<file path="src/rtl/prefetch_queue.sv">
// -----------------------------------------------------------------------------
// prefetch_queue
//   Instruction prefetch buffer between instruction memory and decode. Whole
//   FETCH_BYTES-wide memory words are pushed into a circular byte queue. The
//   decoder sees a 3-byte window at the head of the queue (opcode plus a
//   16-bit operand) and retires 1..3 bytes per instruction, so variable-length
//   instructions can issue back to back. A redirect from execute flushes the
//   queue and restarts fetch at the new PC.
//
// Ports
//   clk, a_rst             clock (rising edge), asynchronous active-low reset
//   i_mem_req / i_mem_pc   fetch request and byte address of the word wanted
//   i_mem_rdy / i_mem_data memory returns the word; byte 0 in [7:0]
//   pc_w / pc_new          redirect strobe and target (flushes the queue)
//   hold                   freeze: no push, no pop
//   id_consume_en/_n       decoder retires id_consume_n (1..3) bytes
//   id_win                 head, head+1, head+2 bytes; [7:0] is the opcode
//   id_avail               min(count, 3)
//   id_pc                  address of the head byte
//   q_err                  sticky flag set by an illegal consume
// -----------------------------------------------------------------------------
module prefetch_queue #(
    parameter int unsigned      FETCH_BYTES = 4,
    parameter int unsigned      DEPTH       = 16,
    parameter int unsigned      PC_W        = 16,
    parameter logic [PC_W-1:0]  RESET_PC    = PC_W'(16'hFFFC)
) (
    input  logic                     clk,
    input  logic                     a_rst,
    output logic                     i_mem_req,
    output logic [PC_W-1:0]          i_mem_pc,
    input  logic                     i_mem_rdy,
    input  logic [8*FETCH_BYTES-1:0] i_mem_data,
    input  logic                     pc_w,
    input  logic [PC_W-1:0]          pc_new,
    input  logic                     hold,
    input  logic                     id_consume_en,
    input  logic [1:0]               id_consume_n,
    output logic [23:0]              id_win,
    output logic [1:0]               id_avail,
    output logic [PC_W-1:0]          id_pc,
    output logic                     q_err
);

    localparam int unsigned PTR_W = $clog2(DEPTH);
    localparam int unsigned CNT_W = $clog2(DEPTH + 1);

    logic [7:0]       mem_q [DEPTH];
    logic [PTR_W-1:0] head_q, head_d;
    logic [PTR_W-1:0] tail_q, tail_d;
    logic [CNT_W-1:0] count_q, count_d;
    logic [PC_W-1:0]  fetch_pc_q, fetch_pc_d;
    logic [PC_W-1:0]  head_pc_q, head_pc_d;
    logic             q_err_q, q_err_d;

    logic [CNT_W-1:0] free_bytes;
    logic             push;
    logic             try_consume;
    logic             pop;

    // Request only when a whole word fits; redirect and hold both suppress it,
    // and it is forced low while reset is asserted.
    assign free_bytes  = CNT_W'(DEPTH) - count_q;
    assign i_mem_req   = a_rst & ~pc_w & ~hold & (free_bytes >= CNT_W'(FETCH_BYTES));
    assign i_mem_pc    = fetch_pc_q;
    assign push        = i_mem_req & i_mem_rdy;

    // A consume attempt outside hold/redirect is either a legal pop or an error.
    assign try_consume = id_consume_en & ~hold & ~pc_w;
    assign pop         = try_consume & (id_consume_n != 2'd0)
                       & (CNT_W'(id_consume_n) <= count_q);

    // NOTE: every signal assigned here gets a default first so no latch is
    // inferred on the paths that do not assign it.
    always_comb begin
        head_d     = head_q;
        tail_d     = tail_q;
        count_d    = count_q;
        fetch_pc_d = fetch_pc_q;
        head_pc_d  = head_pc_q;
        q_err_d    = q_err_q;
        if (pc_w) begin
            // Redirect discards same-cycle data and consume, without q_err.
            head_d     = '0;
            tail_d     = '0;
            count_d    = '0;
            fetch_pc_d = pc_new;
            head_pc_d  = pc_new;
        end else begin
            if (push) begin
                tail_d     = tail_q + PTR_W'(FETCH_BYTES);
                fetch_pc_d = fetch_pc_q + PC_W'(FETCH_BYTES);
            end
            if (pop) begin
                head_d    = head_q + PTR_W'(id_consume_n);
                head_pc_d = head_pc_q + PC_W'(id_consume_n);
            end
            if (try_consume && !pop) begin
                q_err_d = 1'b1;
            end
            count_d = count_q
                    + (push ? CNT_W'(FETCH_BYTES)  : CNT_W'(0))
                    - (pop  ? CNT_W'(id_consume_n) : CNT_W'(0));
        end
    end

    // NOTE: sequential state uses non-blocking assignments so every flop
    // samples the pre-edge value of every other flop.
    always_ff @(posedge clk or negedge a_rst) begin
        if (!a_rst) begin
            head_q     <= '0;
            tail_q     <= '0;
            count_q    <= '0;
            fetch_pc_q <= RESET_PC;
            head_pc_q  <= RESET_PC;
            q_err_q    <= 1'b0;
        end else begin
            head_q     <= head_d;
            tail_q     <= tail_d;
            count_q    <= count_d;
            fetch_pc_q <= fetch_pc_d;
            head_pc_q  <= head_pc_d;
            q_err_q    <= q_err_d;
        end
    end

    // NOTE: the byte array has no reset; count gates every read, so stale
    // contents are never visible and the array can map onto plain storage.
    always_ff @(posedge clk) begin
        if (push) begin
            for (int unsigned i = 0; i < FETCH_BYTES; i++) begin
                mem_q[tail_q + PTR_W'(i)] <= i_mem_data[8*i +: 8];
            end
        end
    end

    // Window comes from registered state only; bytes beyond count read as 0,
    // which also keeps this cycle's pushed bytes out of view.
    always_comb begin
        id_win = '0;
        for (int unsigned k = 0; k < 3; k++) begin
            if (CNT_W'(k) < count_q) begin
                id_win[8*k +: 8] = mem_q[head_q + PTR_W'(k)];
            end
        end
    end

    assign id_avail = (count_q >= CNT_W'(3)) ? 2'd3 : count_q[1:0];
    assign id_pc    = head_pc_q;
    assign q_err    = q_err_q;

endmodule
</file>
<file path="config.mk">
export PLATFORM = asap7
export DESIGN_NAME = prefetch_queue
export DESIGN_NICKNAME = d
export VERILOG_FILES = /design/src/rtl/prefetch_queue.sv
export SDC_FILE = /design/constraint.sdc
export NUM_CORES = 1
export LEC_CHECK = 0
export ABC_AREA = 1
export BUFFER_PORTS_ARGS = -buffer_cell BUFx3_ASAP7_75t_R
export CORE_AREA = 0.5 0.5 16.2 16.4
export CORNER = WC
export DETAILED_ROUTE_END_ITERATION = 10
export DIE_AREA = 0 0 16.7 16.9
export GPL_TIMING_DRIVEN = 0
export PLACE_DENSITY = 0.86
export SLEW_MARGIN = 20
export SYNTH_ARGS = -nofsm -noshare
export SYNTH_HDL_FRONTEND = slang
export SYNTH_SLANG_ARGS = --single-unit
</file>
<file path="constraint.sdc">
# times in ps, capacitances in fF
create_clock -name clk -period 1220 [get_ports clk]
set_input_delay 61 -clock clk [delete_from_list [all_inputs] [get_ports clk]]
set_output_delay 61 -clock clk [all_outputs]
set_load 2 [all_outputs]
</file>
==> results of run 1 <==
cell usage after synthesis, drive strengths merged, types with 18 or more instances:
| library cell | count | area [sq um] |
|---|---|---|
| BUF | 91 | 8.88 |
| OA21 | 60 | 6.12 |
| AO22 | 46 | 6.04 |
| AOI21 | 52 | 6.07 |
| OAI21 | 28 | 3.27 |
| NOR2 | 197 | 17.4 |
| AO221 | 36 | 5.25 |
| AND3 | 20 | 2.10 |
| DFFASRHQN | 44 | 16.7 |
| INV | 110 | 4.93 |
| XOR2 | 19 | 3.05 |
| DFFHQN | 128 | 37.3 |
| OA22 | 18 | 2.62 |
| AND2 | 70 | 6.12 |
| AO21 | 220 | 20.7 |
| NAND2 | 41 | 3.70 |
metrics by stage:
step,power [mW],hold slack (ps),worst slack (ps),utilization (%)
4_1_cts,0.544,0.699,414,76.0
3_5_place_dp,0.420,83.9,557,70.4
5_1_grt,0.561,2.17,384,76.4
2_1_floorplan,0.366,18.2,668,-
6_report,0.549,9.21,393,76.4
3_3_place_gp,0.418,81.7,559,70.4
cell type report:
cell class / instances / share of cell area [%]
Buffer: 91 / 4.74
Clock buffer: 23 / 2.53
Clock inverter: 9 / 0.887
Inverter: 110 / 2.63
Multi-Input combinational cell: 857 / 47.8
Sequential cell: 172 / 28.8
Tap cell: 116 / 1.81
Tie cell: 44 / 1.03
Timing Repair Buffer: 223 / 9.77
worst max-delay path, stage by stage, from the launching register on:
cell and delay [ps]:
DFFASRHQNx1 139, NOR2x1 82, AND2x2 59, NOR2x2 44, INVx2 48, AO21x2 69, INVx2 54, OA21x2 46
OA21x2 30, OA21x2 32, BUFx3 29
report_power, final:
group / switching [mW] / internal, mW / total [mW] / leakage [nW]
sequential: 0.0297 / 0.169 / 0.199 / 518
combinational: 0.102 / 0.123 / 0.227 / 1790
clock: 0.0553 / 0.0679 / 0.123 / 116
flip-flops by register name, summed over array words and instances, names as in the netlist:
name	cells
i_mem_pc	16
mem_q	128
head_q	4
tail_q	2
count_q	5
id_pc	16
q_err	1
layer usage:
| layer | vias up | routed length (um) |
|---|---|---|
| M1 | 4726 | - |
| M2 | 7056 | 1380 |
| M3 | 1365 | 2100 |
| M4 | 165 | 718 |
| M5 | 2 | 113 |
| M6 | 0 | 6 |
| M7 | - | 0 |
cells by family after synthesis:
group	count (synthesis)	share of synthesized area, %
AO/OA/AOI/OAI	491	34.9
buffers and inverters	201	8.77
adder cells (fa/ha/maj)	3	0.389
XOR/XNOR	20	2.04
flip-flops	172	34.3
other	1	0.0278
AND/OR/NAND/NOR	343	19.6
path summary, 6_finish.rpt:
path                                  start     endpoint  depth (start not counted)
worst min-delay path                   pc_w     id_pc[2]                          3
max in group asynchronous             a_rst     id_pc[8]                          6
worst max-delay path              head_q[1]   id_win[14]                         10
worst max register to register    head_q[0]    head_q[3]                          9
worst min register to register  i_mem_pc[0]  i_mem_pc[0]                          2
min in group asynchronous             a_rst     id_pc[2]                          5
timing repair:
item / 4_1_cts / 5_1_grt
hold buffers: 100 / 7
endpoints found under the hold margin: 176 / 36
gates resized for setup: 0 / 0
setup buffers: 0 / 0
==> metrics.md, run 1 <==
| Metric | Value |
|---|---|
| Run status | `completed` |
| Die Wd | `16.7 um` |
| Worst IR Drop VDD | `between 0.001 and 0.0015 V` |
| M4 Use GR | `5.18%` |
| Worst skew pair latency | `128 ps` |
| Largest net degree at the start of global routing | `46` |
| Tcrit/Tclk final | `between 60% and 70%` |
| Slew HR | `56.2%` |
| Finished Cell Area | `roughly 190 sq um` |
| Area of the multi-input gates | `around 90 sq um` |
| GPL Wtd Cong | `slightly above 0.7` |
| Fillers | `between 1000 and 1500` |
| Max-slew violations | `0` |
| Layout cell share with drive strength beyond 1 | `about two fifths` |
| DR DRC count | `0` |
| Number of nets with antenna violations after routing | `0` |
| Critical path required time | `approximately 1200 ps` |
| R2R setup slack | `567 ps` |
| Die Y | `16.9 um` |
| Gr busiest metal | `M2` |
| TritonCTS buffer count | `17` |
| Synth Area per Inst | `between 0.1 and 0.15 sq um` |
| Boundary pin count | `116` |
| Dpl cells | `around 1500` |
| Post-synthesis async set-or-reset flop share | `around a quarter` |
| WL final | `between 4000 and 5000 um` |
| Unrepaired setup endpoints after global routing | `false` |
| Largest fanout on the critical path | `10` |
| Commonest cells after routing, fill and taps aside | `195 x NOR2x1, 168 x BUFx2, 128 x DFFHQNx1` |
| Via Count | `around 13000` |
| Reg clk slew, reported paths | `~27 ps` |
| Initial Utilization | `about 64%` |
| Final min period | `827 ps` |
| Post-Syn Instances | `roughly 1200` |
| Min-delay worst type | `input port to flop` |
| Final setup fails | `0` |
| Die ar. | `~280 sq um` |
| Crit path kind | `flop to output pin` |
| GR Layer Usage M3 | `37.4%` |
| Final #Nets | `~1600` |
| Worst Tran Pin Value | `~140 ps` |
| Row count | `58` |
| Primary FF master, synth | `DFFHQNx1` |
| Layout area overhead | `19.0%` |
| Grt ovf | `0` |
| First-pass DRT Iterations | `4` |
| Worst setup EP type | `output pin` |
| Fmax | `1210 MHz` |
| Core ar. | `~250 sq um` |
| Register area | `about 54 sq um` |
| Final Hold Viols | `0` |
| Max cap viols | `0` |
| Post-DP HPWL | `roughly 3100 um` |
| Final non-filler cell total | `around 1600` |
| IO buf count | `between 100 and 150` |
| Average wire per standard cell | `between 2 and 3 um` |
| Pwr Density | `between 2000 and 3000 nW/um^2` |
| Unique masters post-synth | `38` |
| Critical path arrival | `766 ps` |
| Vias in the first global route | `11700` |
| Commonest non-fill, non-tap cell in the layout | `NOR2x1` |
| Warnings from Yosys | `1` |
| First-pass GRT wire length | `between 6000 and 7000 um` |
| Fraction of the yosys area taken by sequential cells | `roughly 34%` |
| P_leak | `2430 nW` |
| Root Buffer | `BUFx4` |
| Clk sinks | `roughly 170` |
| CTS H-tree depth | `4` |
| Clk_skew | `between 9 and 10 ps` |
| # diodes | `0` |
| CTS tree | `done` |
| Avg Vias per Cell | `8.09` |
| DR iter-0 viols | `361` |
| Post-Route Setup TNS | `0 ps` |
| M2 Track Usage GR | `a little over two fifths` |
| Post-synthesis register bit count | `roughly 170` |
| GRT Util Overall | `~18%` |
| Area post-placement | `approximately 170 sq um` |
| Clk buf depth | `2` |
| Post-Synthesis Cell Area | `around 160 sq um` |
| Startpoint types | `flop` |
No activity file was read; power rests on OpenSTA's default activity.
==> inputs of run 2 (changes only) <==
==> config.mk (replaced) <==
export PLATFORM = asap7
export DESIGN_NAME = prefetch_queue
export DESIGN_NICKNAME = d
export VERILOG_FILES = /design/src/rtl/prefetch_queue.sv
export SDC_FILE = /design/constraint.sdc
export NUM_CORES = 1
export LEC_CHECK = 0
export ABC_AREA = 0
export BUFFER_PORTS_ARGS = -buffer_cell BUFx3_ASAP7_75t_R
export CORE_AREA = 0.5 0.5 17.7 17.9
export CORNER = WC
export DETAILED_ROUTE_END_ITERATION = 10
export DIE_AREA = 0 0 18.2 18.4
export GPL_TIMING_DRIVEN = 0
export PLACE_DENSITY = 0.77
export SLEW_MARGIN = 20
export SYNTH_ARGS = -nofsm -noshare
export SYNTH_HDL_FRONTEND = slang
export SYNTH_SLANG_ARGS = --single-unit
==> constraint.sdc (replaced) <==
# times in ps, capacitances in fF
create_clock -name clk -period 710 [get_ports clk]
set_input_delay 35.5 -clock clk [delete_from_list [all_inputs] [get_ports clk]]
set_output_delay 35.5 -clock clk [all_outputs]
set_load 2 [all_outputs]
==> metrics.md, run 2 <==
| Metric | Value |
|---|---|
| P_leak | `2560 nW (+5.3%)` |
| Max-slew violations | `0 (unchanged)` |
| Layout cell share with drive strength beyond 1 | `45.7% (+4.1 points)` |
| Worst IR Drop VDD | `0.00171 V (+28%)` |
| Clk_skew | `8.95 ps (-0.0883 ps)` |
| Boundary pin count | `116 (unchanged)` |
| Final Hold Viols | `0 (unchanged)` |
| Clk buf depth | `2 (unchanged)` |
| Average wire per standard cell | `2.73 um (+3.8%)` |
| Initial Utilization | `53.8% (-10 points)` |
| DR iter-0 viols | `419 (+16%)` |
| # diodes | `0 (unchanged)` |
| Count leader, synth | `NAND2x1` |
| DR DRC count | `0 (unchanged)` |
| IO buf count | `114 (unchanged)` |
| Unique masters post-synth | `37 (-2.6%)` |
| GPL Wtd Cong | `0.681 (-3.3%)` |
| Post-Route Setup TNS | `0 ps (unchanged)` |
| Fillers | `1551 (+30%)` |
| Number of nets with antenna violations after routing | `0 (unchanged)` |
| Warnings from Yosys | `1 (unchanged)` |
| Worst Tran Pin Value | `199 ps (+59.2 ps)` |
| Slew HR | `37.7% (-18 points)` |
| Area of the multi-input gates | `90.7 sq um (+1.3%)` |
| CTS H-tree depth | `4 (unchanged)` |
| Die Wd | `18.2 um (+9.0%)` |
| Vias in the first global route | `12900 (+10%)` |
| Worst skew pair latency | `132 ps (+3 ps)` |
| Critical path arrival | `662 ps (-103 ps)` |
| Commonest cells after routing, fill and taps aside | `261 x BUFx2, 217 x NAND2x1, 141 x OA21x2` |
| Unrepaired setup endpoints after global routing | `false` |
| Post-Syn Instances | `1318 (+7.1%)` |
| Fraction of the yosys area taken by sequential cells | `34.0% (-0.35 points)` |
| Critical path required time | `675 ps (-485 ps)` |
| Fmax | `around 1400 MHz` |
| Core ar. | `296 sq um (+21%)` |
| Largest fanout on the critical path | `10 (unchanged)` |
| Die ar. | `335 sq um (+19%)` |
| Area share of fa/ha/maj cells after synthesis | `0.468% (+0.079 points)` |
| Die Y | `18.4 um (+8.9%)` |
| Tcrit/Tclk final | `a little over nine tenths` |
| Reg clk slew, reported paths | `27 ps (about the same)` |
| Clk sinks | `172 (unchanged)` |
| Post-Synthesis Cell Area | `159 sq um (+1.0%)` |
| First-pass DRT Iterations | `4 (unchanged)` |
| Register area | `54.0 sq um (unchanged)` |
| Grt ovf | `0 (unchanged)` |
| Largest register FFs | `128 (unchanged)` |
| Synth area leaders | `DFFHQNx1 23%, NAND2x1 12%, DFFASRHQNx1 10%` |
| Synth Area per Inst | `0.121 sq um (-5.6%)` |
| Post-synthesis compound-gate area fraction | `29.7% (-5.2 points)` |
| GRT Util Overall | `17.9% (-0.42 points)` |
| Largest register by flop count | `mem_q` |
| Via Count | `14700 (+11%)` |
| Post-synthesis register bit count | `172 (unchanged)` |
| Layout area overhead | `22.9%` |
| Run status | `completed` |
| Worst setup EP type | `output pin` |
| WL final | `4970 um (+15%)` |
| CTS tree | `done` |
| Final Core Density | `66.0% (-10 points)` |
| First-pass GRT wire length | `7220 um (+13%)` |
| Crit path kind | `flop to output pin` |
| Final setup fails | `0 (unchanged)` |
| Post-synthesis async set-or-reset flop share | `25.6% (unchanged)` |
| Avg Vias per Cell | `8.10 (about the same)` |
| Startpoint types | `flop` |
| Pwr Density | `3660 nW/um^2 (+25%)` |
| Commonest non-fill, non-tap cell in the layout | `BUFx2` |
| Post-synthesis simple-gate area fraction | `24.4% (+4.8 points)` |
| Final min period | `between 600 and 700 ps` |
| Final #Nets | `1738 (+10%)` |
| Root Buffer | `BUFx4` |
| Max cap viols | `0 (unchanged)` |
| XOR/XNOR share of the synthesized area | `2.42% (+0.38 points)` |
| Primary FF master, synth | `DFFHQNx1` |
| Yosys top cell by area | `DFFHQNx1` |
| Post-DP HPWL | `3430 um (+9.4%)` |
| Row count | `64 (+10%)` |
| Min-delay worst type | `input port to flop` |
| Largest family of logic cells by synthesized area | `compound AO/OA/AOI/OAI gates` |
| Most frequent cells after synthesis | `217 x NAND2x1, 141 x OA21x2, 137 x INVx1` |
| Largest net degree at the start of global routing | `31 (-33%)` |
| TritonCTS buffer count | `17 (unchanged)` |
| Top cell type's share of synthesized area | `23.5% (-0.24 points)` |
==> run 2: cell types whose count changed in the layout (fill, tap and decap cells not counted), sizes merged, moves of 18 or more <==
cell,previous run,this run
AO21,220,129
INV,116,143
AOI21,52,9
NAND2,41,217
XNOR2,1,23
XOR2,19,1
AO22,46,6
BUF,337,420
NOR2,197,31
OA21,60,141
OA211,6,95
OR3,9,52
==> run 2: worst max-delay path, stage by stage (launching register included) <==
cell and delay [ps]:
DFFASRHQNx1 110, INVx1 92, XNOR2x2 104, BUFx2 69, OR3x1 56, AND3x1 27, OA21x2 37, BUFx3 30
==> run 2: logic make-up (layout without fill, tap and decap cells) <==
group / after synthesis / count (layout)
AOI/OAI and AO/OA: 443 / 443
and+or+nand+nor: 435 / 435
buffers and inverters: 239 / 570
DFF: 172 / 172
xor gates and xnor gates: 24 / 24
adders and majority gates: 4 / 4
other: 1 / 44
==> run 2: timing repair <==
action,in CTS,in global routing
hold endpoints to repair,206,3
setup endpoints to repair,1,6
hold buffers,181,2
resized for setup,1,0
setup buffers,0,2
gates cloned,0,0
==> run 2: final cells by class <==
cell class / instances / area share [%]
Sequential cell: 172 / 27.6
Tie cell: 44 / 0.985
Inverter: 137 / 3.07
Buffer: 102 / 4.25
Clock buffer: 19 / 2.17
Tap cell: 128 / 1.91
Multi-Input combinational cell: 906 / 46.4
Timing Repair Buffer: 299 / 12.0
Clock inverter: 13 / 1.52
==> run 2: path summary, 6_finish.rpt <==
check / depth (start not counted) / to / slack, ps / from
setup / recovery: 7 / id_win[10] / 12 / head_q[3]
hold / removal: 6 / id_pc[10] / 7 / pc_new[10]
setup reg to reg: 10 / count_q[3] / 53 / count_q[0]
hold reg to reg: 2 / mem_q[7][6] / 98 / mem_q[7][6]
max in group asynchronous: 5 / tail_q[3] / 555 / a_rst
min in group asynchronous: 4 / id_pc[3] / 16 / a_rst
==> run 2: metrics by stage <==
stage          setup WS, ps  hold slack, ps  instances  instance area (sq um)  power [mW]
6_report               12.2            6.67       1820                    195       0.715
2_1_floorplan           130           -7.34       1361                    161       0.428
5_1_grt                2.79            1.02       1820                    195       0.729
4_1_cts                7.17           0.134       1816                    195       0.709
3_3_place_gp           36.8            74.6       1603                    175       0.484
3_5_place_dp           33.5            75.9       1603                    175       0.485
==> run 2: routing by layer <==
layer / track usage, % / vias to the layer above / wire length (um)
M1: - / 5195 / -
M2: 41.2 / 7645 / 1520
M3: 35.1 / 1593 / 2310
M4: 6.78 / 273 / 877
M5: 4.53 / 31 / 206
M6: 0.516 / 0 / 48
M7: 0 / - / 0
==> run 2: power breakdown <==
group,internal (mW),leakage (nW),switching (mW)
logic,0.121,1920,0.110
clock network,0.112,119,0.104
registers,0.244,516,0.0212
total,0.477,2560,0.235
